===== src/rtl/pixel_preprocessor.sv =====
// Pixel preprocessor: per-channel mean subtract, scale, shift and saturate an
// interleaved HWC byte stream, writing signed results in planar CHW order.
module pixel_preprocessor #(
    parameter int unsigned IMAGE_WIDTH  = 224,
    parameter int unsigned IMAGE_HEIGHT = 224,
    parameter int unsigned MEAN_R       = 124,
    parameter int unsigned MEAN_G       = 116,
    parameter int unsigned MEAN_B       = 104,
    parameter int unsigned SCALE        = 1,
    parameter int unsigned SHIFT        = 0
) (
    input  logic        clk,
    input  logic        rst,
    input  logic        start,
    input  logic [7:0]  in_data,
    input  logic [19:0] in_addr,
    input  logic        in_we,
    output logic [7:0]  out_data,
    output logic [19:0] out_addr,
    output logic        out_we,
    output logic        busy,
    output logic        done,
    output logic        seq_err
);

    localparam logic [19:0] PLANE  = 20'(IMAGE_WIDTH * IMAGE_HEIGHT);
    localparam logic [19:0] TOTAL  = 20'(3 * IMAGE_WIDTH * IMAGE_HEIGHT);
    localparam logic [19:0] BASE_B = 20'(2 * IMAGE_WIDTH * IMAGE_HEIGHT);
    localparam logic [7:0]  MR     = 8'(MEAN_R);
    localparam logic [7:0]  MG     = 8'(MEAN_G);
    localparam logic [7:0]  MB     = 8'(MEAN_B);
    localparam logic [7:0]  SC     = 8'(SCALE);

    typedef enum logic [1:0] {ST_IDLE, ST_RUN, ST_DRAIN, ST_DONE} state_t;

    state_t             state, state_nxt;
    logic [1:0]         ch;
    logic [19:0]        pos;
    logic [19:0]        cnt;
    logic               drain_cnt;
    logic               accept;
    logic               last_byte;
    logic [7:0]         mean_sel;
    logic [19:0]        base_sel;
    logic signed [8:0]  diff;
    logic signed [17:0] prod;
    logic               s1_valid;
    logic signed [17:0] s1_prod;
    logic [19:0]        s1_addr;
    logic signed [17:0] sh;
    logic [7:0]         sat;

    assign accept    = (state == ST_RUN) && in_we;
    assign last_byte = accept && (cnt == TOTAL - 20'd1);

    always_ff @(posedge clk or negedge rst) begin
        if (!rst) state <= ST_IDLE;
        else      state <= state_nxt;
    end

    always_comb begin
        state_nxt = state;
        case (state)
            ST_IDLE:  if (start) state_nxt = ST_RUN;
            ST_RUN:   if (last_byte) state_nxt = ST_DRAIN;
            ST_DRAIN: if (drain_cnt) state_nxt = ST_DONE;
            ST_DONE:  state_nxt = ST_IDLE;
            default:  state_nxt = ST_IDLE;
        endcase
    end

    always_comb begin
        busy = (state == ST_RUN) || (state == ST_DRAIN);
        done = (state == ST_DONE);
    end

    always_ff @(posedge clk or negedge rst) begin
        if (!rst) begin
            ch        <= '0;
            pos       <= '0;
            cnt       <= '0;
            drain_cnt <= 1'b0;
            seq_err   <= 1'b0;
        end else begin
            drain_cnt <= (state == ST_DRAIN) ? ~drain_cnt : 1'b0;
            if (state == ST_IDLE && start) begin
                ch      <= '0;
                pos     <= '0;
                cnt     <= '0;
                seq_err <= 1'b0;
            end else begin
                if (accept) begin
                    cnt <= cnt + 20'd1;
                    if (ch == 2'd2) begin
                        ch  <= '0;
                        pos <= pos + 20'd1;
                    end else begin
                        ch <= ch + 2'd1;
                    end
                end
                // Out-of-order bytes are still processed; late bytes are dropped.
                if ((accept && in_addr != cnt) ||
                    ((state == ST_DRAIN || state == ST_DONE) && in_we))
                    seq_err <= 1'b1;
            end
        end
    end

    always_comb begin
        case (ch)
            2'd0:    begin mean_sel = MR; base_sel = '0;     end
            2'd1:    begin mean_sel = MG; base_sel = PLANE;  end
            default: begin mean_sel = MB; base_sel = BASE_B; end
        endcase
        diff = $signed({1'b0, in_data}) - $signed({1'b0, mean_sel});
        prod = $signed({{9{diff[8]}}, diff}) * $signed({10'b0, SC});
    end

    always_ff @(posedge clk or negedge rst) begin
        if (!rst) begin
            s1_valid <= 1'b0;
            s1_prod  <= '0;
            s1_addr  <= '0;
        end else begin
            s1_valid <= accept;
            if (accept) begin
                s1_prod <= prod;
                s1_addr <= base_sel + pos;
            end
        end
    end

    always_comb begin
        sh = s1_prod >>> SHIFT;
        if (sh > 18'sd127)       sat = 8'h7F;
        else if (sh < -18'sd128) sat = 8'h80;
        else                     sat = sh[7:0];
    end

    always_ff @(posedge clk or negedge rst) begin
        if (!rst) begin
            out_we   <= 1'b0;
            out_data <= '0;
            out_addr <= '0;
        end else begin
            out_we <= s1_valid;
            if (s1_valid) begin
                out_data <= sat;
                out_addr <= s1_addr;
            end
        end
    end

endmodule


===== config.mk =====
export PLATFORM = asap7
export DESIGN_NAME = pixel_preprocessor
export DESIGN_NICKNAME = d
export VERILOG_FILES = /design/src/rtl/pixel_preprocessor.sv
export SDC_FILE = /design/constraint.sdc
export NUM_CORES = 1
export LEC_CHECK = 0
export ABC_AREA = 1
export BUFFER_PORTS_ARGS = -buffer_cell BUFx2_ASAP7_75t_R
export CORE_ASPECT_RATIO = 1.25
export CORE_MARGIN = 1
export CORE_UTILIZATION = 65
export CORNER = TC
export CTS_CLUSTER_DIAMETER = 20
export DETAILED_ROUTE_END_ITERATION = 12
export PLACE_DENSITY = 0.88
export SYNTH_ARGS = -nofsm -noshare
export SYNTH_HDL_FRONTEND = slang
export SYNTH_SLANG_ARGS = --single-unit

===== constraint.sdc =====
# times in ps, capacitances in fF
create_clock -name clk -period 700 [get_ports clk]
set_clock_uncertainty 5 [all_clocks]
set_input_delay 140 -clock clk [delete_from_list [all_inputs] [get_ports clk]]
set_output_delay 140 -clock clk [all_outputs]
set_load 1 [all_outputs]

# --- Word-level counts from Yosys, hierarchy flattened ---
# Index checks and enable logic that the tools add are counted.
classes:
  addsub: 5
  n_lt_le_gt_ge: 2
  n_eq_ne: 10
  muxes: 19
  n_bitwise: 1
  n_reduce_logical: 15
ops:
  columns: ["op", "n"]
  rows:
  - ["20-bit 2-to-1 mux", 5]
  - ["20-bit by 1-bit adder with 20-bit output (second input constant)", 2]
  - ["17-bit one-hot mux with 2 select lines", 1]
  - ["20-bit adder", 1]
  - ["20-bit by 18-bit equality test with 1-bit output (second input constant)", 1]
  - ["20-bit != test", 1]
  - ["8-bit 2-to-1 mux", 2]
  - ["2-bit 2-to-1 mux", 6]
  - ["5-bit one-hot mux with 2 select lines", 1]
  - ["9-bit by 8-bit greater-than comparator with 1-bit output (second input constant)", 1]
  - ["9-bit by 8-bit less-than comparator with 1-bit output (second input constant)", 1]
  - ["8-bit by 7-bit subtractor with 9-bit output", 1]
  - ["2-bit one-hot mux with 4 select lines", 1]
  - ["2-bit equality test (second input constant)", 3]
  - ["2-bit != test (second input constant)", 3]
  - ["2-bit nonzero test", 3]
  - ["1-bit logical AND", 5]
  - ["2-bit by 1-bit equality test with 1-bit output (second input constant)", 2]
  - ["2-bit logical NOT", 2]
  - ["1-bit logical OR", 3]
  - ["1-bit 2-to-1 mux", 3]
  - ["3-bit AND reduction", 1]
  - ["2-bit by 1-bit adder with 2-bit output (second input constant)", 1]
  - ["2-bit AND reduction", 1]
  - ["1-bit NOT", 1]
totals:
  register_bits: 105
  inputBits: 32
  elab_cells: 64

# --- Depth between registers and ports, before layout ---
# Gate-level depths: netlist (run 1).
logic_depth:
  word_depth: 6
  ltp_mapped: 10

# --- Worst setup path before layout (run 1) ---
# Ideal clock, no wire load.
synth_path:
  path_type: "input port to flip-flop"
  startpoint: "input port in_we"
  endpoint: "register pos[13]"
  setup_time_ps: 26.5
  arrival_time_ps: 300.8
  required_time_ps: 668.5
  path_slack_ps: 367.8
  stages: 8
  cell_sequence: "INVx1 NOR2x2 AO21x1 BUFx6f INVx3 BUFx3 NAND2x1 OAI21x1"
synth_between:
  elab_chain_len: 3
synth_lines:
  columns: ["element", "line_no", "source"]
  rows:
  - ["start, declared", "17", "input logic in_we,"]
  - ["1-bit logical AND", "53", "assign accept = (state == ST_RUN) && in_we;"]
  - ["2-bit nonzero test (no source line)", null, null]
  - ["2-bit AND reduction (no source line)", null, null]
  - ["end signal, assigned", "96", "pos <= pos + 20'd1;"]
  - ["end, declared", "38", "logic [19:0] pos;"]
# Every way passes these cells.
# A chain may end at the register's enable or synchronous reset.

# --- Worst setup path in the final report (run 1) ---
layout_path:
  startpoint: "register state[0]"
  endpoint: "register ch[1]"
layout_between:
  elab_chain_len: 3
  word_cells_on_any_way: 6
  cone_classes: "eq/ne: 1; mux: 1; reduce/logical: 4"
layout_lines:
  columns: ["element", "line_no", "source"]
  rows:
  - ["start, declared", "36", "state_t state, state_nxt;"]
  - ["start signal, assigned", "58", "else state <= state_nxt;"]
  - ["2-bit by 1-bit equality test with 1-bit output or 2-bit logical NOT (tied branches)", "53, 86", null]
  - ["1-bit logical AND, on equally long branches", "53, 86", null]
  - ["2-bit nonzero test (no source line) or 2-bit 2-to-1 mux (tied branches)", null, null]
  - ["end signal, assigned", "98", "ch <= ch + 2'd1;"]
  - ["end, declared", "37", "logic [1:0] ch;"]
# Parallel ways exist; a longest one is shown, timed or not.

==> run summary, run 1 <==
### Outcome
• completed — outcome

### Yosys
• 0.138 sq um — synthesized area per cell
• 0.439 — register area share after synthesis
• DFFASRHQNx1 (105), INVx1 (93), NOR2x1 (92), AO21x1 (60), NAND2x1 (49) — top post-synthesis cells by count
• 105 — post-synthesis register bit count
• 1.00 — ys async rst share
• 0.175 — share of the synthesized area in compound gates (AO/OA/AOI/OAI)
• 1 — Yosys warning total
• 90.7 sq um — netlist area before placement
• DFFASRHQNx1 — Yosys top cell by area
• 0.267 — area fraction in and, or, nand and nor cells after synthesis
• 0.00225 — area share of fa/ha/maj cells after synthesis
• DFFASRHQNx1 — most frequently used flop master after synthesis
• DFFASRHQNx1 (44%), NOR2x1 (8.9%), AO21x1 (5.8%) — ranking of synthesized cells by area
• 39 — Unique masters post-synth
• simple AND/OR/NAND/NOR gates — combinational family with the most area after synthesis
• 657 — synthesized netlist cell count
• 0.439 — top-area cell type share of the netlist area
• 0.0461 — post-synthesis xor/xnor area fraction
• DFFASRHQNx1 — library cell with the highest instance count after synthesis

### Finish
• 0 — n_diodes
• 13.5% — area growth from synthesis to final layout
• 916 — final cell count without fillers
• 44.5 sq um — multi-input gate area in the final layout
• 690 — number of fillers in the final layout
• 0.754 — Final Util
• 848 — net count of the finished layout
• 0.217 — share of final-layout standard cells stronger than drive strength 1
• 39.8 sq um — register cell area after layout

### Routing
• 1.78 um — Avg WL per Cell
• 0 — count of unresolved DRC violations after routing
• 6.55 — per-cell via count in the routed design
• 1630 um — routed wire length
• 0 — remaining antenna violation count
• 142 — DRT iter0 DRCs
• 5996 — overall via count from detail_route
• 3 — Pre-Repair DR Iteration Count

### Timing
• 279 ps — slack of the critical path
• 0 ps — summed negative setup slack over all endpoints
• 421 ps — clock period minus worst slack
• 0.262 — Slew Limit Headroom
• 0 — endpoints failing setup
• 0.602 — Period Utilization, post-route
• 0 — max-slew violation count
• 2.37 GHz — f_max
• no — unrepaired setup endpoints after global routing
• 0 — final hold vios
• 236 ps — transition time at the pin with the least slew margin

### Run
• 0 — maximum capacitance violations

### Power
• 67.9 nW — leakage
• 3.52 mV — IR drop worst, VDD
• 5850 nW/um^2 — power density cells

### Floorplanning
• 12.6 um — horizontal die dimension
• 136 sq um — core footprint
• 48 — number of rows in the core area
• 64 — # IOs
• 15.2 um — die outline height
• 191 sq um — Die Outline Area
• 0.665 — effective utilization at floorplan

### Worst setup path
• 466 ps — Worst Path Arrival
• flop to flop — critical path class
• 745 ps — worst path required time
• 20 — CP max FO
• flop — kind of end point of the critical path
• flop — crit start category

### Place
• 0.574 — Final GP Congestion
• 242 ps — Post-Place Setup Slack
• 900 — total placed cells including tap cells
• 63 — buffers added on ports
• 1260 um — Post-DP HPWL

### Clock network
• 3 — depth of the CTS H-tree
• 9 — total CTS buffers
• 68 ps — Skew-Pair Late Insertion Delay
• 105 — total clock sinks
• 33 ps — Worst-path clk slew
• 0 — post-cts gate resize count
• 0 — hold-fix buffers at CTS
• 0 — Post-CTS Setup Inserts
• BUFx4 — clock root cell
• done — CTS tree
• 2 — largest buffer count on any clock path

### GRT
• 0.107 — Total GRT Usage
• 5846 — vias in the first global route
• 2700 um — global-route wire length before repair
• 0.214 — fraction of M2 tracks used by global routing
• 0.255 — grt M3 use
• 70 — pin count of the biggest net entering global routing
• 0.0224 — M4 track utilization from global routing
• 0 — final global-route overflow total
• M3 — most used routing layer

### Hold path
• flop to flop — worst hold path class

[sequential cells by signal, summed over array words and instances (netlist names)]
signal     cells
pos           20
out_we         1
cnt           20
out_addr      20
s1_prod        9
state          2
ch             2
drain_cnt      1
s1_valid       1
seq_err        1
out_data       8
s1_addr       20
[per-stage QoR]
step | power, mW | area (sq um) | hold WS [ps]
floorplan | 0.467 | 95.3 | 50.7
global placement | 0.503 | 101 | 52.2
detailed placement | 0.510 | 101 | 53.6
CTS | 0.605 | 103 | 52.0
global route | 0.626 | 103 | 53.2
finish | 0.603 | 103 | 51.9
[logic make-up (layout without fill, tap and decap cells)]
kind of cell | after synthesis | count (layout)
and+or+nand+nor | 253 | 253
DFF | 105 | 105
AOI/OAI and AO/OA | 150 | 150
buffers and inverters | 121 | 180
xor gates and xnor gates | 26 | 26
adders and majority gates | 1 | 1
other | 1 | 105
[report_power, final]
group,switching (mW),leakage (nW),internal (mW)
logic,0.144,49.7,0.113
clock network,0.0636,2.08,0.0337
registers,0.0461,16.2,0.203
total,0.253,67.9,0.349
[placed cells by master, fill, tap and decap left out, types with 22 or more instances in the layout]
cell type,count
AND2x2,29
AND3x1,22
AO21x1,60
AOI21x1,24
BUFx2,62
DFFASRHQNx1,105
INVx1,93
NAND2x1,49
NOR2x1,92
OAI21x1,35
TIEHIx1,105
[metal layers]
| layer | wire length, um | part of all wire | vias to the layer above |
|---|---|---|---|
| M1 | - | - | 2306 |
| M2 | 518 | 0.32 | 3282 |
| M3 | 937 | 0.58 | 357 |
| M4 | 132 | 0.081 | 51 |
| M5 | 36 | 0.022 | 0 |
| M6 | 0 | 0 | 0 |
| M7 | 0 | 0 | - |
[area by class of cell]
| cell class | count | share of cell area |
|---|---|---|
| clock buffer | 10 | 0.0106 |
| timing repair buffer | 67 | 0.0482 |
| inverter | 97 | 0.0423 |
| clock inverter | 6 | 0.00807 |
| multi-input combinational | 430 | 0.432 |
| tap | 96 | 0.0272 |
| sequential | 105 | 0.387 |
| tie | 105 | 0.0446 |
[critical path, stage by stage (launching register included)]
cell         delay (ps)
DFFASRHQNx1          87
NAND2x1              32
NOR2x1               66
INVx1                83
BUFx3                63
AND3x1               37
AO21x1               17
[final timing paths]
check	start	end	slack (ps)	depth (start not counted)
worst max-delay path	state[0]$_DFFE_PN0P_	ch[1]$_DFFE_PN0P_	279	6
worst min-delay path	s1_addr[12]$_DFFE_PN0P_	s1_addr[12]$_DFFE_PN0P_	52	1
worst max register to register	state[0]$_DFFE_PN0P_	ch[1]$_DFFE_PN0P_	279	6
worst min register to register	s1_addr[12]$_DFFE_PN0P_	s1_addr[12]$_DFFE_PN0P_	52	1
max in group asynchronous	rst	pos[4]$_DFFE_PN0P_	457	2
min in group asynchronous	rst	s1_addr[13]$_DFFE_PN0P_	73	1
No activity file was read; power rests on OpenSTA's default activity.
==> run 2, diff against run 1 <==
--- a/config.mk
+++ b/config.mk
@@ -9,11 +9,11 @@
 export BUFFER_PORTS_ARGS = -buffer_cell BUFx2_ASAP7_75t_R
 export CORE_ASPECT_RATIO = 1.25
 export CORE_MARGIN = 1
-export CORE_UTILIZATION = 65
+export CORE_UTILIZATION = 54
 export CORNER = TC
 export CTS_CLUSTER_DIAMETER = 20
 export DETAILED_ROUTE_END_ITERATION = 12
-export PLACE_DENSITY = 0.88
+export PLACE_DENSITY = 0.78
 export SYNTH_ARGS = -nofsm -noshare
 export SYNTH_HDL_FRONTEND = slang
 export SYNTH_SLANG_ARGS = --single-unit
==> constraint.sdc (replaced) <==
# times in ps, capacitances in fF
create_clock -name clk -period 386 [get_ports clk]
set_clock_uncertainty 5 [all_clocks]
set_input_delay 77.2 -clock clk [delete_from_list [all_inputs] [get_ports clk]]
set_output_delay 77.2 -clock clk [all_outputs]
set_load 1 [all_outputs]
==> run 2 against run 1 <==
Effect of this change:
- maximum frequency up 19%
- global-route usage decreased by 1.4 points
- critical path depth did not move
- die area up 17%
- design area increased by 0.84%
- hold slack lost 42 ps
- non-clock buffer count is 5 higher
==> run summary, run 2 (same netlist as run 1, synthesis figures left out) <==
### Clock network
• 105 — total clock sinks
• 3 — depth of the CTS H-tree
• done — CTS tree
• 0 — post-cts gate resize count
• 2 — largest buffer count on any clock path
• 69 ps — Skew-Pair Late Insertion Delay
• 0 — hold-fix buffers at CTS
• 34 ps — Worst-path clk slew
• 0 — Post-CTS Setup Inserts
• 9 — total CTS buffers
• BUFx4 — clock root cell

### Timing
• 0.919 — Period Utilization, post-route
• no — unrepaired setup endpoints after global routing
• 0 — endpoints failing setup
• 149 ps — transition time at the pin with the least slew margin
• 0 — max-slew violation count
• 0.536 — Slew Limit Headroom
• 0 — final hold vios
• 355 ps — clock period minus worst slack
• 0 ps — summed negative setup slack over all endpoints
• 31.4 ps — slack of the critical path
• 2.82 GHz — f_max

### Finish
• 931 — final cell count without fillers
• 104 sq um — fin area
• 0.222 — share of final-layout standard cells stronger than drive strength 1
• DFFASRHQNx1 (105), TIEHIx1 (105), INVx1 (93) — commonest cells after routing, fill and taps aside
• 0 — n_diodes
• 853 — net count of the finished layout
• 14.4% — area growth from synthesis to final layout

### Worst setup path
• flop — crit start category
• 15 — CP max FO
• NAND2x2 -> NOR2x2 -> AO21x1 -> INVx3 -> OR3x1 -> AND3x1 — list of cells traversed by the critical path
• 401 ps — Worst Path Arrival
• flop — kind of end point of the critical path
• flop to flop — critical path class
• DFFASRHQNx1 — cell with the largest stage delay on the worst path
• 432 ps — worst path required time
• 89 ps — highest cell delay on the worst timing path

### Outcome
• completed — outcome

### GRT
• 76 — pin count of the biggest net entering global routing
• 0.0933 — Total GRT Usage
• 0 — final global-route overflow total
• 2680 um — global-route wire length before repair
• 5789 — vias in the first global route

### Routing
• 1620 um — routed wire length
• M5 — Highest Signal Layer
• 0 — count of unresolved DRC violations after routing
• 4 — Pre-Repair DR Iteration Count
• 111 — DRT iter0 DRCs
• 0 — remaining antenna violation count
• 925 um — M3 WL
• 1.74 um — Avg WL per Cell
• 6.34 — per-cell via count in the routed design
• 542 um — sum of routed wire segments on M2
• 5905 — overall via count from detail_route
• 102 um — M4 wire length

### Place
• 915 — total placed cells including tap cells
• 38.5 ps — Post-Place Setup Slack
• 63 — buffers added on ports
• 1260 um — Post-DP HPWL
• 102 sq um — post-placement cell area
• 0.570 — Final GP Congestion

### Hold path
• primary input to async pin — worst hold path class

### Power
• 1.10 mW — power after layout
• 69.0 nW — leakage
• 10600 nW/um^2 — power density cells
• 2.85 mV — IR drop worst, VDD

### Floorplanning
• 16.5 um — die outline height
• 0.549 — effective utilization at floorplan
• 53 — number of rows in the core area
• 165 sq um — core footprint
• 64 — # IOs
• 13.6 um — horizontal die dimension
• 224 sq um — Die Outline Area

### Run
• 0 — maximum capacitance violations

run 2: critical path: cells and delay by family (launching register included):
family	cells	cell delay (ps)
AND/OR/NAND/NOR	4	121
flip-flops	1	89
buffers and inverters	1	54
AO/OA/AOI/OAI	1	64
run 2: path summary, 6_finish.rpt:
path                                        startpoint                       end  slack [ps]  depth (start not counted)
worst max-delay path              state[1]$_DFFE_PN0P_       pos[11]$_DFFE_PN0P_          31                          6
worst min-delay path                               rst  out_addr[13]$_DFFE_PN0P_          10                          1
worst max register to register    state[1]$_DFFE_PN0P_       pos[11]$_DFFE_PN0P_          31                          6
worst min register to register  s1_prod[6]$_DFFE_PN0P_    s1_prod[6]$_DFFE_PN0P_          51                          1
max in group asynchronous                          rst        pos[7]$_DFFE_PN0P_         256                          2
min in group clk                            in_data[0]    s1_prod[0]$_DFFE_PN0P_          19                          2
run 2: per-stage QoR:
stage / utilization / hold WS (ps)
finish: 0.628 / 10.2
global route: 0.628 / 7.55
global placement: 0.616 / 52.4
detailed placement: 0.616 / 52.8
CTS: 0.628 / 10.5
floorplan: - / 50.7
run 2: power by group:
group          total, mW  leakage [nW]  switching, mW  internal, mW
clock              0.175          2.04          0.120        0.0547
combinational      0.481          50.8          0.270         0.211
sequential         0.441          16.2         0.0738         0.368
run 2: area by class of cell:
type | instances | area (sq um)
multi-input combinational | 430 | 44.5
sequential | 105 | 39.8
tap | 106 | 3.09
timing repair buffer | 72 | 5.57
tie | 105 | 4.59
inverter | 97 | 4.36
clock buffer | 9 | 0.919
fill | 865 | 61.6
clock inverter | 7 | 0.962
run 2: layer usage:
layer	track usage	up-vias
M3	0.221	253
M5	0.0268	0
M4	0.0181	38
M1	-	2315
M7	0	-
M6	0	0
M2	0.185	3299
==> run 3, diff against run 2 <==
--- a/config.mk
+++ b/config.mk
@@ -7,7 +7,6 @@
 export LEC_CHECK = 0
 export ABC_AREA = 1
 export BUFFER_PORTS_ARGS = -buffer_cell BUFx2_ASAP7_75t_R
-export CORE_ASPECT_RATIO = 1.25
 export CORE_MARGIN = 1
 export CORE_UTILIZATION = 54
 export CORNER = TC
==> run 3 against run 2 <==
Effect of this change:
- non-clock buffer count unchanged
- routed wire length increased by 1.4%
- combinational power about the same
- maximum frequency decreased by 1.2%
- global-route usage decreased by 0.15 points
- cell count decreased by 1.3%
- clock power about the same
- via count increased by 2.7%
- power increased by 0.75%
- core utilization increased by 0.57 points
- critical path type unchanged
- critical endpoint unchanged
- highest routed layer unchanged
==> run summary, run 3 (same netlist as run 1, synthesis figures left out) <==
### Routing
• 0 — remaining antenna violation count
• 6.60 — per-cell via count in the routed design
• 859 um — M3 WL
• 4 — Pre-Repair DR Iteration Count
• 199 — DRT iter0 DRCs
• 1640 um — routed wire length
• 1.78 um — Avg WL per Cell
• 123 um — M4 wire length
• M5 — Highest Signal Layer
• 0 — count of unresolved DRC violations after routing
• 6067 — overall via count from detail_route
• 606 um — sum of routed wire segments on M2

### Place
• 0.596 — Final GP Congestion
• 63 — buffers added on ports
• 903 — total placed cells including tap cells
• 33.8 ps — Post-Place Setup Slack
• 1240 um — Post-DP HPWL
• 102 sq um — post-placement cell area

### Worst setup path
• 405 ps — Worst Path Arrival
• pos[11]$_DFFE_PN0P_ — reg-to-reg critical path endpoint
• flop — crit start category
• 7 — Worst R2R Path Depth
• flop to flop — critical path class
• 27 ps — flop2flop setup slack
• 432 ps — worst path required time
• state[0]$_DFFE_PN0P_ — FF-to-FF Start
• flop — kind of end point of the critical path
• 15 — CP max FO
• state[0]$_DFFE_PN0P_ — critical path startpoint

### Finish
• 853 — net count of the finished layout
• 0.633 — Final Util
• 0 — n_diodes
• 872 — number of fillers in the final layout
• 14.4% — area growth from synthesis to final layout
• 0.222 — share of final-layout standard cells stronger than drive strength 1
• 104 sq um — fin area
• DFFASRHQNx1 (105), TIEHIx1 (105), INVx1 (93) — commonest cells after routing, fill and taps aside
• 919 — final cell count without fillers

### Floorplanning
• 47 — number of rows in the core area
• 15.0 um — horizontal die dimension
• 64 — # IOs
• 164 sq um — core footprint
• 15.0 um — die outline height
• 0.554 — effective utilization at floorplan
• 224 sq um — Die Outline Area

### Timing
• 0.930 — Period Utilization, post-route
• 2.79 GHz — f_max
• 0 — endpoints failing setup
• 359 ps — clock period minus worst slack
• 142 ps — transition time at the pin with the least slew margin
• 12.8 ps — final-layout worst hold slack
• 0.555 — Slew Limit Headroom
• 0 — max-slew violation count
• no — unrepaired setup endpoints after global routing
• 27.2 ps — slack of the critical path
• 0 — final hold vios
• 0 ps — summed negative setup slack over all endpoints

### Clock network
• 32 ps — Worst-path clk slew
• 3 — depth of the CTS H-tree
• BUFx4 — clock root cell
• 9 — total CTS buffers
• 0 — hold-fix buffers at CTS
• 2 — largest buffer count on any clock path
• 0 — post-cts gate resize count
• 0 — Post-CTS Setup Inserts
• 69 ps — Skew-Pair Late Insertion Delay
• done — CTS tree
• 105 — total clock sinks

### Run
• 0 — maximum capacitance violations

### GRT
• 2720 um — global-route wire length before repair
• 64 — pin count of the biggest net entering global routing
• 0.0918 — Total GRT Usage
• 5688 — vias in the first global route
• 0 — final global-route overflow total

### Power
• 1.11 mW — power after layout
• 69.2 nW — leakage
• 3.83 mV — IR drop worst, VDD
• 10700 nW/um^2 — power density cells

### Outcome
• completed — outcome

### Hold path
• primary input to async pin — worst hold path class

==> run 3: cell type report <==
cell class                 instances  area [sq um]  share of cell area
clock buffer                      10          1.12              0.0108
clock inverter                     6         0.991             0.00956
inverter                          97          4.36              0.0420
multi-input combinational        430          44.5               0.429
sequential                       105          39.8               0.384
tap                               94          2.74              0.0264
tie                              105          4.59              0.0443
timing repair buffer              72          5.63              0.0542
==> run 3: worst max-delay path by stage <==
stage	end	slack, ps
2_1_floorplan	pos[13]$_DFFE_PN0P_	99
3_3_place_gp	pos[11]$_DFFE_PN0P_	38
3_5_place_dp	pos[11]$_DFFE_PN0P_	34
4_1_cts	pos[11]$_DFFE_PN0P_	29
5_1_grt	pos[11]$_DFFE_PN0P_	17
6_report	pos[11]$_DFFE_PN0P_	27
==> run 3: per-layer routing <==
layer / track usage / vias to the layer above
M1: - / 2315
M2: 0.211 / 3400
M3: 0.191 / 295
M4: 0.0197 / 57
M5: 0.0269 / 0
M6: 0 / 0
M7: 0 / -
==> run 3: critical path, stage by stage, from the launching register on <==
cell and delay, ps:
DFFASRHQNx1 86, INVx2 17, NAND2x2 26, NOR2x2 33, AO21x1 66, INVx3 53
OR3x1 27, AND3x1 23
==> run 3: report_power, final <==
part	leakage, nW	switching, mW	internal (mW)
logic	50.9	0.271	0.212
clock network	2.07	0.116	0.0622
registers	16.2	0.0772	0.368
